File: src/rtl/recolector_salida.sv
// Round-robin drain of four output FIFOs onto one valid/ready stream, with
// per-FIFO saturating delivered-word counters readable through req/idx.

module recolector_salida_cnt #(
  parameter int CNT_SIZE = 5
) (
  input  logic                clk,
  input  logic                reset_L,
  input  logic                inc,
  output logic [CNT_SIZE-1:0] cnt
);
  // Saturates at all-ones; further increments are dropped.
  always_ff @(posedge clk or negedge reset_L) begin
    if (!reset_L)                 cnt <= '0;
    else if (inc && (cnt != '1))  cnt <= cnt + 1'b1;
  end
endmodule

module recolector_salida #(
  parameter int WORD_SIZE = 10,
  parameter int NUM_OUT   = 4,
  parameter int CNT_SIZE  = 5
) (
  input  logic                 clk,
  input  logic                 reset_L,
  input  logic                 enable,
  input  logic [3:0]           empty_out,
  input  logic [WORD_SIZE-1:0] data_out0,
  input  logic [WORD_SIZE-1:0] data_out1,
  input  logic [WORD_SIZE-1:0] data_out2,
  input  logic [WORD_SIZE-1:0] data_out3,
  output logic                 pop_FIFO_out0,
  output logic                 pop_FIFO_out1,
  output logic                 pop_FIFO_out2,
  output logic                 pop_FIFO_out3,
  output logic [WORD_SIZE-1:0] data_o,
  output logic [1:0]           src_o,
  output logic                 valid_o,
  input  logic                 ready_i,
  input  logic                 req,
  input  logic [1:0]           idx,
  output logic [CNT_SIZE-1:0]  data,
  output logic                 valid
);
  typedef enum logic [1:0] {IDLE, POP, CAPTURE, HOLD} state_t;

  state_t                                state;
  logic [1:0]                            rr_ptr, sel, nxt_sel, cand;
  logic                                  found, start, hs;
  logic [NUM_OUT-1:0]                    pop_vec, inc;
  logic [NUM_OUT-1:0][WORD_SIZE-1:0]     fifo_data;
  logic [NUM_OUT-1:0][CNT_SIZE-1:0]      cnt;

  assign fifo_data = {data_out3, data_out2, data_out1, data_out0};

  // First non-empty FIFO scanning upward from rr_ptr, wrapping mod 4.
  always_comb begin
    nxt_sel = rr_ptr;
    found   = 1'b0;
    cand    = rr_ptr;
    for (int k = 0; k < NUM_OUT; k++) begin
      cand = rr_ptr + 2'(k);
      if (!found && !empty_out[cand]) begin
        nxt_sel = cand;
        found   = 1'b1;
      end
    end
  end

  assign start   = (state == IDLE) && enable && found;
  assign pop_vec = start ? (NUM_OUT'(1) << nxt_sel) : '0;
  assign hs      = (state == HOLD) && valid_o && ready_i;

  assign pop_FIFO_out0 = pop_vec[0];
  assign pop_FIFO_out1 = pop_vec[1];
  assign pop_FIFO_out2 = pop_vec[2];
  assign pop_FIFO_out3 = pop_vec[3];

  always_ff @(posedge clk or negedge reset_L) begin
    if (!reset_L) begin
      state   <= IDLE;
      rr_ptr  <= '0;
      sel     <= '0;
      data_o  <= '0;
      src_o   <= '0;
      valid_o <= 1'b0;
    end else begin
      case (state)
        IDLE: if (start) begin
          sel   <= nxt_sel;
          state <= POP;
        end
        POP: state <= CAPTURE;   // FIFO read register loads this cycle
        CAPTURE: begin
          data_o  <= fifo_data[sel];
          src_o   <= sel;
          valid_o <= 1'b1;
          state   <= HOLD;
        end
        HOLD: if (hs) begin
          valid_o <= 1'b0;
          rr_ptr  <= sel + 2'd1;
          state   <= IDLE;
        end
        default: state <= IDLE;
      endcase
    end
  end

  for (genvar n = 0; n < NUM_OUT; n++) begin : g_cnt
    assign inc[n] = hs && (sel == 2'(n));
    recolector_salida_cnt #(.CNT_SIZE(CNT_SIZE)) u_cnt (
      .clk     (clk),
      .reset_L (reset_L),
      .inc     (inc[n]),
      .cnt     (cnt[n])
    );
  end

  // Read samples the pre-edge counter, so a same-edge increment is not seen.
  always_ff @(posedge clk or negedge reset_L) begin
    if (!reset_L) begin
      data  <= '0;
      valid <= 1'b0;
    end else begin
      valid <= req;
      if (req) data <= cnt[idx];
    end
  end
endmodule

File: config.mk
export PLATFORM = asap7
export DESIGN_NAME = recolector_salida
export DESIGN_NICKNAME = d
export VERILOG_FILES = /design/src/rtl/recolector_salida.sv
export SDC_FILE = /design/constraint.sdc
export NUM_CORES = 1
export LEC_CHECK = 0
export ABC_AREA = 1
export BUFFER_PORTS_ARGS = -buffer_cell BUFx2_ASAP7_75t_R
export CAP_MARGIN = 5
export CORE_MARGIN = 2.5
export CORE_UTILIZATION = 50
export CORNER = WC
export CTS_CLUSTER_DIAMETER = 20
export DETAILED_ROUTE_END_ITERATION = 8
export PLACE_DENSITY = 0.82
export SLEW_MARGIN = 25
export SYNTH_ARGS = -nofsm -noshare
export SYNTH_HDL_FRONTEND = slang
export SYNTH_SLANG_ARGS = --single-unit
File: constraint.sdc
# times in ps, capacitances in fF
create_clock -name clk -period 470 [get_ports clk]
set_clock_uncertainty 10 [all_clocks]
set_input_delay 70.5 -clock clk [delete_from_list [all_inputs] [get_ports clk]]
set_output_delay 70.5 -clock clk [all_outputs]
set_load 1 [all_outputs]
# After elaboration in Yosys (flattened, before gate mapping)

Index checks and enable logic that the tools add are counted.

Add/sub/neg operators: 8
Eq/ne operators: 12
Shifts and indexed selects: 1
Reduce and logical (&&, ||, !) cells: 27
Magnitude comparators: 6
Muxes and demuxes: 25

Operators with widths:

| operator                                            | count |
|---|---|
| adder 5 x 1 -> 5 bit, second input constant         | 4 |
| binary-select mux 10 bit (select 2 bit)             | 1 |
| inequality test 5 bit, second input constant        | 4 |
| < comparator 2 x 3 -> 1 bit, second input constant  | 6 |
| logical AND 1 bit                                   | 15 |
| binary-select mux 5 bit (select 2 bit)              | 1 |
| 2-to-1 mux 10 bit                                   | 1 |
| 2-to-1 mux 2 bit                                    | 5 |
| 2-to-1 mux 1 bit                                    | 9 |
| binary-select mux 1 bit (select 2 bit)              | 4 |
| equality test 2 bit, second input constant          | 4 |
| case mux 2 bit (4 select lines)                     | 1 |
| AND reduction 2 bit                                 | 4 |
| zero test 1 bit                                     | 5 |
| 2-to-1 mux 5 bit                                    | 1 |
| adder 2 x 1 -> 2 bit, second input constant         | 2 |
| adder 2 bit, second input constant                  | 2 |
| equality test 2 x 1 -> 1 bit, second input constant | 2 |
| zero test 2 bit                                     | 2 |
| 2-to-1 mux 4 bit                                    | 1 |
| inequality test 2 bit, second input constant        | 2 |
| << shifter 1 x 2 -> 4 bit, first input constant     | 1 |
| case mux 1 bit (2 select lines)                     | 1 |
| nonzero test 2 bit                                  | 1 |

Input port bits: 51
Logic and storage cells: 91
Bits in registers: 45

# Logic depth before layout (Yosys ltp)

Gate-level depths: netlist of the first run.

Depth in word-level cells: 15
Mapped depth: 13

# By module

A second synthesis of the first run with hierarchy kept.

Cells, all modules: 379
Area, all modules: 48.799 µm²

By module, submodules not included:

| module                | area an instance (µm²) | cells each | instances |
|---|---|---|---|
| recolector_salida     | 30.545                 | 255        | 1 |
| recolector_salida_cnt | 4.564                  | 31         | 4 |

# Worst setup path after synthesis of the first run

No wires, ideal clock.

Path kind: register to output
From: register rr_ptr[0]
To: output port pop_FIFO_out3
Buffers on the path: 1
Data required time: 389.5 ps
Setup slack: -45.6 ps
Stages on the path, launching flop included: 11
Arrival time: 435.1 ps
Path through: DFFASRHQNx1 BUFx12f INVx3 NOR2x1 OAI21x1 NAND2x2 NOR2x2 AND2x4 AOI21x1 NAND3x1 NOR2x1

Longest elaborated chain between the ends: 14

RTL lines:

| element                                                        | RTL line | text |
|---|---|---|
| start: declaration                                             | 48       | `logic [1:0] rr_ptr, sel, nxt_sel, cand;` |
| start signal: assignment                                       | 102      | `rr_ptr <= sel + 2'd1;` |
| adder 2 x 1 -> 2 bit                                           | 62       | `cand = rr_ptr + 2'(k);` |
| binary-select mux 1 bit (select 2 bit)                         | 63       | `if (!found && !empty_out[cand]) begin` |
| 2-to-1 mux 1 bit (implied by the code)                         | 63       |  |
| zero test 1 bit                                                | 63       |  |
| logical AND 1 bit                                              | 63       |  |
| 2-to-1 mux 1 bit                                               | 63       |  |
| zero test 1 bit                                                | 63       |  |
| logical AND 1 bit                                              | 63       |  |
| 2-to-1 mux 1 bit                                               | 63       |  |
| zero test 1 bit                                                | 63       |  |
| logical AND 1 bit                                              | 63       |  |
| 2-to-1 mux 2 bit or 2-to-1 mux 1 bit (tied branches)           | 63       |  |
| << shifter 1 x 2 -> 4 bit or logical AND 1 bit (tied branches) | 71, 70   |  |
| 2-to-1 mux 4 bit *                                             | 71       | `assign pop_vec = start ? (NUM_OUT'(1) << nxt_sel) : '0;` |
| end: declaration                                               | 35       | `output logic pop_FIFO_out3,` |

Mark *: on every way between the ends. The rest lies on a longest branch, timed or not. The select of a mux whose other input is x is not followed.

# Final worst setup path of the first run

Ends and elaborated chain as after synthesis.

==> results_dict.tcl, run 1 <==
set metrics [dict create \
    drt-pass1-iter-count 2 \
    cp_data_required_time_ps 390 \
    remaining_drc_errors 0 \
    die_x_um 14.20 \
    die-height_um 14.20 \
    num-nets-final 524 \
    drt-wirelength-per-cell_um 1.770 \
    ys_warn_count 1 \
    total_number_of_placement_rows 33 \
    stdcell_count 540 \
    slew_headroom 0.4093 \
    clk-insertion-delay-late_ps 82 \
    path_clk_slew_ps 64 \
    ordered_list_of_cells_on_the_worst_path "BUFx6f, XNOR2x2, OAI21x1, NAND2x2, NOR2x2, NAND3x2, OAI21x1, NAND3x1, NOR2x1, BUFx3" \
    finalMaxSlewViolations 0 \
    sw_frac_of_total 0.4040 \
    place_worst_setup_slack_ps -60.32 \
    most_used_cell_along_the_critical_path "OAI21x1_ASAP7_75t_R" \
    clock_path_buffers 2 \
    dp.final_hpwl_um 793.5 \
    die_area_um2 201.6 \
    grt_first_pass_wirelength_um 1447 \
    drive_gt1_frac 0.4325 \
    synthesis_to_layout_area_growth_pct 30.07 \
    irDropWorstVdd_uv 2913 \
    ff2ff_setup_slack_ps -48 \
    numCtsBuffers 5 \
    drt.antenna.violating_nets 0 \
    total_leakage_power_nw 530.3 \
    synth.ff_latch_count 45 \
    logic_depth_of_the_worst_register_to_register_path 12 \
    holdWs_ps -1.642 \
    critPathMaxStageDelay_ps 110 \
    cts-root-buf "BUFx2_ASAP7_75t_R" \
    finalWeightedCongestion 0.5334 \
    power.share.sequential 0.299 \
    grt_max_degree 30 \
    route.final.wire_length_um 956 \
    share_comb_of_total_power 0.612 \
    antennaDiodeCount 0 \
    max_slew.worst_pin.slew_ps 189.0 \
    switchingPower_mw 0.2311 \
    placement.io_buffers 73 \
    status "finished, violations left" \
    worst_ep_arrival_time_ps 546 \
    power_density_nw_per_um2 10390 \
    via_count_of_the_first_global_routing_pass 3104 \
    setup_viol 6 \
    routed-via-count 3340 \
    cellInternalPower_mw 0.3404 \
    cts_tree "built" \
    hold_crit_path_type "in2async" \
    worst_setup_path_class "reg2out" \
    hold_violations 5 \
    postSynthAreaPerCell_um2 0.1319 \
    first_iter_violations 58 \
    gr-usage-all-layers 0.05493 \
    synth_cells 321 \
    layout_commonest_cell "BUFx2_ASAP7_75t_R" \
    overflow 0 \
    maxCapViolCount 0 \
    via_per_inst 6.185 \
    synth.lib_cells_used.distinct 34 \
    cts.htree.levels 2 \
    worst-path-max-fanout 5 \
    cpMaxStageDelayCell "DFFASRHQNx1_ASAP7_75t_R" \
    cp-start-kind "flip-flop" \
    power.clock.fraction 0.090 \
    initial_core_utilization 0.5205 \
    critical_path.reg2reg.startpoint "rr_ptr[0]" \
    core_area_um2 81.31 \
    synthesized_cell_area_um2 42.33 \
    placed_cells_incl_taps 527 \
    min_period_ps 626.9 \
    grt_setup_unrepaired "true" \
    fillers 435 \
    seq_area_frac_synth 0.4030 \
    violations "negative hold slack, negative setup slack" \
    finalWorstSetupSlack_ps -156.9 \
    io_pins 74 \
    mostFrequentLayoutCells "105 x BUFx2_ASAP7_75t_R, 62 x INVx1_ASAP7_75t_R, 45 x DFFASRHQNx1_ASAP7_75t_R, 45 x TIEHIx1_ASAP7_75t_R, 33 x OA21x2_ASAP7_75t_R" \
    clock.fmax_ghz 1.595 \
    fin_crit_sh 1.334 \
    worst_r2r_endpoint "sel[0]" \
    cts_sinks 45 \
    power_mw 0.5721 \
    cp-end-kind "output pin" \
]
-- how the worst max path moves through the flow --
stage | startpoint | endpoint
after CTS | rr_ptr[0] | pop_FIFO_out2
after global routing | rr_ptr[0] | pop_FIFO_out3
final | rr_ptr[0] | pop_FIFO_out3
after floorplan | rr_ptr[0] | pop_FIFO_out3
after detailed placement | rr_ptr[0] | pop_FIFO_out2
after global placement | rr_ptr[0] | pop_FIFO_out2
-- kinds of logic after synthesis --
family / count (synthesis) / synth area share
xor gates and xnor gates: 11 / 0.04203
AOI/OAI and AO/OA: 111 / 0.2828
other: 1 / 0.001033
buffers and inverters: 76 / 0.09197
and+or+nand+nor: 77 / 0.1791
DFF: 45 / 0.4030
-- sequential cells by signal, indices dropped and copies added (netlist names) --
name / cells
g_cnt.u_cnt.cnt: 20
data_o: 10
valid_o: 1
state: 2
rr_ptr: 2
data: 5
sel: 2
valid: 1
src_o: 2
-- power groups by stage --
stage | Sequential (mW) | Combinational, mW | Clock [mW]
after floorplan | 0.171 | 0.263 | 0
after global placement | 0.173 | 0.333 | 0
after detailed placement | 0.174 | 0.339 | 0
after CTS | 0.171 | 0.346 | 0.0520
after global routing | 0.174 | 0.368 | 0.0548
final | 0.171 | 0.350 | 0.0513
-- per-stage QoR --
step                      TNS, ps  cell area [um2]    util
after detailed placement   -269.3            53.26  0.6550
final                      -679.1            55.05  0.6771
after global routing       -843.8            55.05  0.6771
after CTS                  -676.3            54.73  0.6731
after global placement     -217.2            53.26  0.6550
after floorplan            -157.3            44.35       -
-- synthesized netlist by cell type --
| cell type | instances | area (um2) |
|---|---|---|
| AND3x1_ASAP7_75t_R | 7 | 0.6124 |
| OAI21x1_ASAP7_75t_R | 15 | 1.750 |
| NAND3x1_ASAP7_75t_R | 3 | 0.4811 |
| AOI211x1_ASAP7_75t_R | 1 | 0.1750 |
| TIEHIx1_ASAP7_75t_R | 1 | 0.04374 |
| OR3x1_ASAP7_75t_R | 4 | 0.3499 |
| AND2x2_ASAP7_75t_R | 7 | 0.6124 |
| BUFx4f_ASAP7_75t_R | 1 | 0.1166 |
| AND2x4_ASAP7_75t_R | 1 | 0.1458 |
| AO32x1_ASAP7_75t_R | 7 | 0.8165 |
| OA21x2_ASAP7_75t_R | 33 | 3.368 |
| XOR2x1_ASAP7_75t_R | 1 | 0.1750 |
| INVx2_ASAP7_75t_R | 1 | 0.05832 |
| AOI22x1_ASAP7_75t_R | 1 | 0.1458 |
| XNOR2x2_ASAP7_75t_R | 1 | 0.1604 |
| AND4x1_ASAP7_75t_R | 2 | 0.2041 |
| AO221x1_ASAP7_75t_R | 1 | 0.1458 |
| OR4x1_ASAP7_75t_R | 1 | 0.1021 |
| INVx3_ASAP7_75t_R | 1 | 0.07290 |
| AO21x1_ASAP7_75t_R | 31 | 2.712 |
| XOR2x2_ASAP7_75t_R | 9 | 1.443 |
| NOR2x2_ASAP7_75t_R | 2 | 0.2916 |
| NOR2x1_ASAP7_75t_R | 21 | 1.837 |
| OA22x2_ASAP7_75t_R | 10 | 1.458 |
| INVx1_ASAP7_75t_R | 64 | 2.799 |
| OR2x2_ASAP7_75t_R | 8 | 0.6998 |
| BUFx12f_ASAP7_75t_R | 1 | 0.2624 |
| NAND2x2_ASAP7_75t_R | 1 | 0.1458 |
| DFFASRHQNx1_ASAP7_75t_R | 45 | 17.06 |
| NOR3x1_ASAP7_75t_R | 2 | 0.3208 |
| NAND2x1_ASAP7_75t_R | 17 | 1.487 |
| BUFx2_ASAP7_75t_R | 8 | 0.5832 |
| NAND3x2_ASAP7_75t_R | 1 | 0.2916 |
| AOI21x1_ASAP7_75t_R | 12 | 1.400 |
-- per-layer routing --
metal  track usage  up-vias  wire length (um)
M7               0        -                 0
M6               0        0                 0
M5         0.03848        0               122
M4         0.02247       84                81
M3          0.1108      178               457
M2         0.09810     1774               293
M1               -     1304                 -
-- timing repair --
item | CTS | global route
pin swaps | 4 | 6
hold endpoints to repair | 1 | 1
gates resized for setup | 9 | 8
cloned | 1 | 0
hold buffers | 1 | 1
setup buffers | 2 | 0
endpoints found under the setup margin | 6 | 10
-- cell type report --
class | count | area, um2 | area share
tie cells | 45 | 1.968 | 0.03575
flip-flops and latches | 45 | 17.06 | 0.3099
well taps | 66 | 1.925 | 0.03496
clock buffers | 8 | 0.8456 | 0.01536
inverters | 66 | 2.989 | 0.05429
repair buffers | 111 | 8.500 | 0.1544
multi-input cells | 199 | 21.77 | 0.3954
-- worst max-delay path, delay by kind of cell (launching register included) --
family                    cells  cell delay (ps)
xor gates and xnor gates      1               49
DFF                           1              110
and+or+nand+nor               5              170
AOI/OAI and AO/OA             2               59
buffers and inverters         2               75
No activity file was read; power rests on OpenSTA's default activity.
==> inputs of run 2 (changes only) <==
--- a/config.mk
+++ b/config.mk
@@ -5,15 +5,14 @@
 export SDC_FILE = /design/constraint.sdc
 export NUM_CORES = 1
 export LEC_CHECK = 0
-export ABC_AREA = 1
 export BUFFER_PORTS_ARGS = -buffer_cell BUFx2_ASAP7_75t_R
 export CAP_MARGIN = 5
 export CORE_MARGIN = 2.5
 export CORE_UTILIZATION = 50
 export CORNER = WC
-export CTS_CLUSTER_DIAMETER = 20
+export CTS_CLUSTER_DIAMETER = 15
 export DETAILED_ROUTE_END_ITERATION = 8
-export PLACE_DENSITY = 0.82
+export PLACE_DENSITY = 0.83
 export SLEW_MARGIN = 25
 export SYNTH_ARGS = -nofsm -noshare
 export SYNTH_HDL_FRONTEND = slang
==> run 2 against run 1 <==
Compared with the run above:
- the run ends with negative setup slack unresolved
- flip-flop and latch count unchanged
- synthesized cell count decreased by 5.0%
- critical path depth decreased by 4
- via count decreased by 4.7%
- global-route usage increased by 0.15 points
- combinational power decreased by 33%
==> results_dict.tcl, run 2 <==
set metrics [dict create \
    logic_depth_of_the_worst_register_to_register_path 5 \
    slew_headroom 0.5037 \
    synth.area.top_cells "DFFASRHQNx1_ASAP7_75t_R 42%, AND2x2_ASAP7_75t_R 5.6%, INVx1_ASAP7_75t_R 5.5%, NAND2x1_ASAP7_75t_R 5.1%, OA211x2_ASAP7_75t_R 4.6%" \
    placed_cells_incl_taps 479 \
    irDropWorstVdd_uv 2143 \
    drt-pass1-iter-count 4 \
    placement.io_buffers 73 \
    cts.htree.levels 2 \
    postSynthAreaPerCell_um2 0.1341 \
    worstHoldStart "req" \
    route.final.wire_length_um 920 \
    finalMaxSlewViolations 0 \
    final_design_area_no_fill_um2 50.67 \
    synthesized_cell_area_um2 40.90 \
    finalWorstSetupSlack_ps -22.71 \
    placed_area_um2 49.34 \
    power_mw 0.4263 \
    power_density_nw_per_um2 8415 \
    top_flop_regs "g_cnt.u_cnt.cnt: 20 flops, data_o: 10 flops, data: 5 flops" \
    cts_tree "built" \
    min_delay_path_depth 2 \
    post-synth-top-count-cell "INVx1_ASAP7_75t_R" \
    first_iter_violations 66 \
    finalWeightedCongestion 0.5521 \
    grt_max_degree 24 \
    critical_path.reg2reg.startpoint "state[1]" \
    family_with_the_most_delay_on_the_worst_path "simple AND/OR/NAND/NOR gates" \
    dp.final_hpwl_um 757.1 \
    overflow 0 \
    worst_ep_arrival_time_ps 412 \
    synth_cells 305 \
    grt_setup_unrepaired "true" \
    final_core_util 0.6542 \
    stdcell_count 495 \
    cts-root-buf "BUFx2_ASAP7_75t_R" \
    worst-path-max-fanout 7 \
    clock.fmax_ghz 2.030 \
    cp_data_required_time_ps 390 \
    hold_crit_path_type "in2reg" \
    synth.lib_cells_used.distinct 31 \
    via_count_of_the_first_global_routing_pass 3044 \
    drt.antenna.violating_nets 0 \
    ys_warn_count 1 \
    synth_top_cell_area_share 0.4171 \
    total_number_of_placement_rows 32 \
    remaining_drc_errors 0 \
    setup_viol 4 \
    synth_top_cell_by_area "DFFASRHQNx1_ASAP7_75t_R" \
    ordered_list_of_cells_on_the_worst_path "BUFx6f, OR2x2, OA31x2, NAND3x1, AND3x1, BUFx3" \
    maxCapViolCount 0 \
    synthFlopType "DFFASRHQNx1_ASAP7_75t_R" \
    yosys-top-cells-count "51 x INVx1_ASAP7_75t_R, 45 x DFFASRHQNx1_ASAP7_75t_R, 26 x AND2x2_ASAP7_75t_R, 24 x NAND2x1_ASAP7_75t_R, 18 x AO21x1_ASAP7_75t_R" \
    critPathMaxStageDelay_ps 103 \
    gr-usage-all-layers 0.05638 \
    initial_core_utilization 0.5281 \
    routed-via-count 3184 \
    postSynth.asyncResetShare 1.000 \
    place_worst_setup_slack_ps 42.88 \
    worst_setup_path_class "reg2out" \
    core_area_um2 77.45 \
    path_clk_slew_ps 58 \
    crit_start "rr_ptr[1]" \
    mostFrequentLayoutCells "90 x BUFx2_ASAP7_75t_R, 51 x INVx1_ASAP7_75t_R, 45 x DFFASRHQNx1_ASAP7_75t_R, 45 x TIEHIx1_ASAP7_75t_R, 26 x AND2x2_ASAP7_75t_R" \
    synthesis_to_layout_area_growth_pct 23.89 \
    top_register "g_cnt.u_cnt.cnt" \
    finalSetupTns_ps -69.49 \
    total_leakage_power_nw 473.3 \
    cts_sinks 45 \
    cpMaxStageDelayCell "DFFASRHQNx1_ASAP7_75t_R" \
    cp-end-kind "output pin" \
    die_x_um 14.04 \
    violations "negative setup slack" \
    max_slew.worst_pin.slew_ps 158.8 \
    antennaDiodeCount 0 \
    numCtsBuffers 5 \
    seq_area_frac_synth 0.4171 \
    drive_gt1_frac 0.4014 \
    die-height_um 14.04 \
    cp-start-kind "flip-flop" \
    grt_first_pass_wirelength_um 1459 \
    layout_commonest_cell "BUFx2_ASAP7_75t_R" \
    die_area_um2 197.2 \
    drt-wirelength-per-cell_um 1.859 \
    min_period_ps 492.7 \
    holdWs_ps 7.217 \
    largest_register_ff_count 20 \
    via_per_inst 6.432 \
    cp.buffers_inverters 2 \
    clk-insertion-delay-late_ps 81 \
    clock_path_buffers 2 \
    fin_crit_sh 1.048 \
    num-nets-final 481 \
    worst-path-stages 6 \
    synth.ff_latch_count 45 \
    status "finished, violations left" \
    io_pins 74 \
    hold_violations 0 \
]
## run 2: changes by cell type after synthesis, sizes merged, moves of 9 or more
cell	before	now
OA21	33	13
AND2	8	26
INV	66	52
NOR2	23	8
OA22	10	0
OR3	4	17
OA211	0	16
AO21	31	18
XOR2	10	1
## run 2: logic make-up (layout without fill, tap and decap cells)
family / count (synthesis) / after routing / synth area share
simple gates: 109 / 109 / 0.2513
compound gates: 76 / 76 / 0.2160
buf+inv: 67 / 149 / 0.08699
flops: 45 / 45 / 0.4171
xor+xnor: 7 / 7 / 0.02745
other cells: 1 / 45 / 0.001070
## run 2: layer usage
| metal | GRT usage | up-vias | wire, um |
|---|---|---|---|
| M7 | 0 | - | 0 |
| M6 | 0 | 0 | 0 |
| M5 | 0.04044 | 0 | 116 |
| M4 | 0.02086 | 62 | 93 |
| M3 | 0.1084 | 190 | 420 |
| M2 | 0.1078 | 1689 | 290 |
| M1 | - | 1243 | - |
## run 2: worst paths after layout
check | endpoint | slack, ps
min in group asynchronous | g_cnt[1].u_cnt.cnt[0] | 14
worst max register to register | g_cnt[2].u_cnt.cnt[2] | 34
worst max-delay path | pop_FIFO_out3 | -23
worst min register to register | data_o[1] | 71
max in group asynchronous | data_o[7] | 288
worst min-delay path | valid | 7
## run 2: where the power goes
part	total (mW)	internal, mW	switching, mW
logic	0.233	0.121	0.111
registers	0.154	0.129	0.0252
clock network	0.0396	0.0133	0.0262
total	0.426	0.263	0.162
## run 2: final cells by class
| type | count | area, um2 |
|---|---|---|
| fill | 418 | 26.78 |
| inverter | 52 | 2.289 |
| sequential | 45 | 17.06 |
| tie | 45 | 1.968 |
| clock buffer | 8 | 0.5832 |
| tap | 64 | 1.866 |
| multi-input combinational | 192 | 20.25 |
| timing repair buffer | 89 | 6.648 |
## run 2: what timing repair did
action                     4_1_cts  5_1_grt
pin swaps                        3        2
setup endpoints to repair        4        4
setup buffers                    5        1
resized for setup                4        1
hold buffers                     2        0
hold endpoints to repair        23        0
==> inputs of run 3 (changes only) <==
==> constraint.sdc (replaced) <==
# times in ps, capacitances in fF
create_clock -name clk -period 470 [get_ports clk]
set_clock_uncertainty 10 [all_clocks]
set_input_delay 70.5 -clock clk [delete_from_list [all_inputs] [get_ports clk]]
set_output_delay 70.5 -clock clk [all_outputs]
set_load 2 [all_outputs]
==> run 3 against run 2 <==
Compared with the run above:
- the flow still finishes with violations (negative setup slack)
- critical path depth is the same
- die area unchanged
- global-route usage down 0.096 points
- routed wire length up 0.54%
- utilization rose by 0.32 points
- critical endpoint unchanged
==> results_dict.tcl, run 3 (synthesis results as in run 2) <==
set metrics [dict create \
    grt_first_pass_wirelength_um 1437 \
    setup_viol 4 \
    largest_register_ff_count 20 \
    wl_m2_um 283 \
    die_area_um2 197.2 \
    holdWs_ps 8.951 \
    clock_path_buffers 2 \
    maxCapViolCount 0 \
    cpMaxStageDelayCell "DFFASRHQNx1_ASAP7_75t_R" \
    power_density_nw_per_um2 8702 \
    top_register "g_cnt.u_cnt.cnt" \
    sw_frac_of_total 0.3816 \
    cts_sinks 45 \
    overflow 0 \
    worst-path-max-fanout 7 \
    cp_data_required_time_ps 390 \
    io_pins 74 \
    clock.fmax_ghz 2.004 \
    finalWorstSetupSlack_ps -29.04 \
    cts.htree.levels 2 \
    first_iter_violations 68 \
    top_flop_regs "g_cnt.u_cnt.cnt: 20 flops, data_o: 10 flops, data: 5 flops" \
    cp-end-kind "output pin" \
    grt_max_degree 28 \
    power_mw 0.4430 \
    placement.io_buffers 73 \
    slew_headroom 0.4317 \
    cp.buffers_inverters 2 \
    hold_violations 0 \
    grt_setup_unrepaired "true" \
    num-nets-final 481 \
    critPathMaxStageDelay_ps 104 \
    max_slew.worst_pin.slew_ps 181.8 \
    top_layer_used "M5" \
    stdcell_count 495 \
    family_with_the_most_delay_on_the_worst_path "simple AND/OR/NAND/NOR gates" \
    cts-root-buf "BUFx2_ASAP7_75t_R" \
    m4WireLength_um 97 \
    finalMaxSlewViolations 0 \
    drive_gt1_frac 0.4014 \
    drt.antenna.violating_nets 0 \
    place_worst_setup_slack_ps 40.44 \
    cp-start-kind "flip-flop" \
    layout_commonest_cell "BUFx2_ASAP7_75t_R" \
    remaining_drc_errors 0 \
    die_x_um 14.04 \
    irDropWorstVdd_uv 2423 \
    ordered_list_of_cells_on_the_worst_path "BUFx6f, OR2x2, OA31x2, NAND3x1, AND3x1, BUFx3" \
    share_comb_of_total_power 0.533 \
    gr-usage-all-layers 0.05542 \
    power.clock.fraction 0.116 \
    synthesis_to_layout_area_growth_pct 24.49 \
    hold_crit_path_type "in2reg" \
    cellInternalPower_mw 0.2735 \
    power.share.sequential 0.350 \
    via_per_inst 6.420 \
    routed_length_on_m3_um 431 \
    finalSetupTns_ps -95.85 \
    numCtsBuffers 5 \
    worst_setup_path_class "reg2out" \
    routed-via-count 3178 \
    drt-wirelength-per-cell_um 1.869 \
    path_clk_slew_ps 62 \
    mostFrequentLayoutCells "89 x BUFx2_ASAP7_75t_R, 51 x INVx1_ASAP7_75t_R, 45 x DFFASRHQNx1_ASAP7_75t_R, 45 x TIEHIx1_ASAP7_75t_R, 26 x AND2x2_ASAP7_75t_R" \
    placed_area_um2 49.41 \
    violations "negative setup slack" \
    total_leakage_power_nw 479.2 \
    fin_crit_sh 1.062 \
    cts_tree "built" \
    status "finished, violations left" \
    finalWeightedCongestion 0.5555 \
    switchingPower_mw 0.1691 \
    core_area_um2 77.45 \
    total_number_of_placement_rows 32 \
    worst_ep_arrival_time_ps 419 \
    placed_cells_incl_taps 480 \
    via_count_of_the_first_global_routing_pass 3089 \
    initial_core_utilization 0.5281 \
    final_design_area_no_fill_um2 50.91 \
    dp.final_hpwl_um 762.4 \
    antennaDiodeCount 0 \
    route.final.wire_length_um 925 \
    drt-pass1-iter-count 4 \
    final_core_util 0.6574 \
    die-height_um 14.04 \
    clk-insertion-delay-late_ps 84 \
    min_period_ps 499.0 \
]
run 3: layer usage:
metal / vias to the layer above / track usage
M1: 1243 / -
M2: 1665 / 0.1012
M3: 205 / 0.1091
M4: 65 / 0.02206
M5: 0 / 0.04024
M6: 0 / 0
M7: - / 0
run 3: worst paths after layout:
path / depth (start not counted) / startpoint / slack [ps] / endpoint
min reg2reg: 1 / data_o[5] / 70 / data_o[5]
max in group asynchronous: 3 / reset_L / 287 / data_o[3]
min: 3 / ready_i / 9 / valid_o
min in group asynchronous: 2 / reset_L / 18 / g_cnt[1].u_cnt.cnt[0]
max: 6 / rr_ptr[1] / -29 / pop_FIFO_out3
max reg2reg: 5 / sel[0] / 37 / data_o[9]
run 3: power groups by stage:
stage / clock network (mW) / logic (mW) / registers (mW)
after global placement: 0 / 0.225 / 0.161
after global routing: 0.0543 / 0.250 / 0.157
after floorplan: 0 / 0.194 / 0.154
after detailed placement: 0 / 0.227 / 0.162
after CTS: 0.0521 / 0.237 / 0.155
final: 0.0516 / 0.236 / 0.155
run 3: timing repair:
item                                    CTS  global route
hold buffers                              2             1
endpoints found under the setup margin    4             4
endpoints found under the hold margin     9             1
pin swaps                                 3             3
gates resized for setup                   4             1
setup buffers                             4             0
run 3: area by class of cell:
type	count	area, um2
fillers	432	26.54
inverters	52	2.289
repair buffers	89	6.634
flip-flops and latches	45	17.06
tie cells	45	1.968
clock buffers	8	0.8456
multi-input cells	192	20.25
well taps	64	1.866
run 3: worst register-to-register path, stage delays in order (launching register included):
cell	delay (ps)
DFFASRHQNx1_ASAP7_75t_R	108
BUFx2_ASAP7_75t_R	84
INVx1_ASAP7_75t_R	83
AO21x1_ASAP7_75t_R	52
AO222x2_ASAP7_75t_R	60
AO21x1_ASAP7_75t_R	33
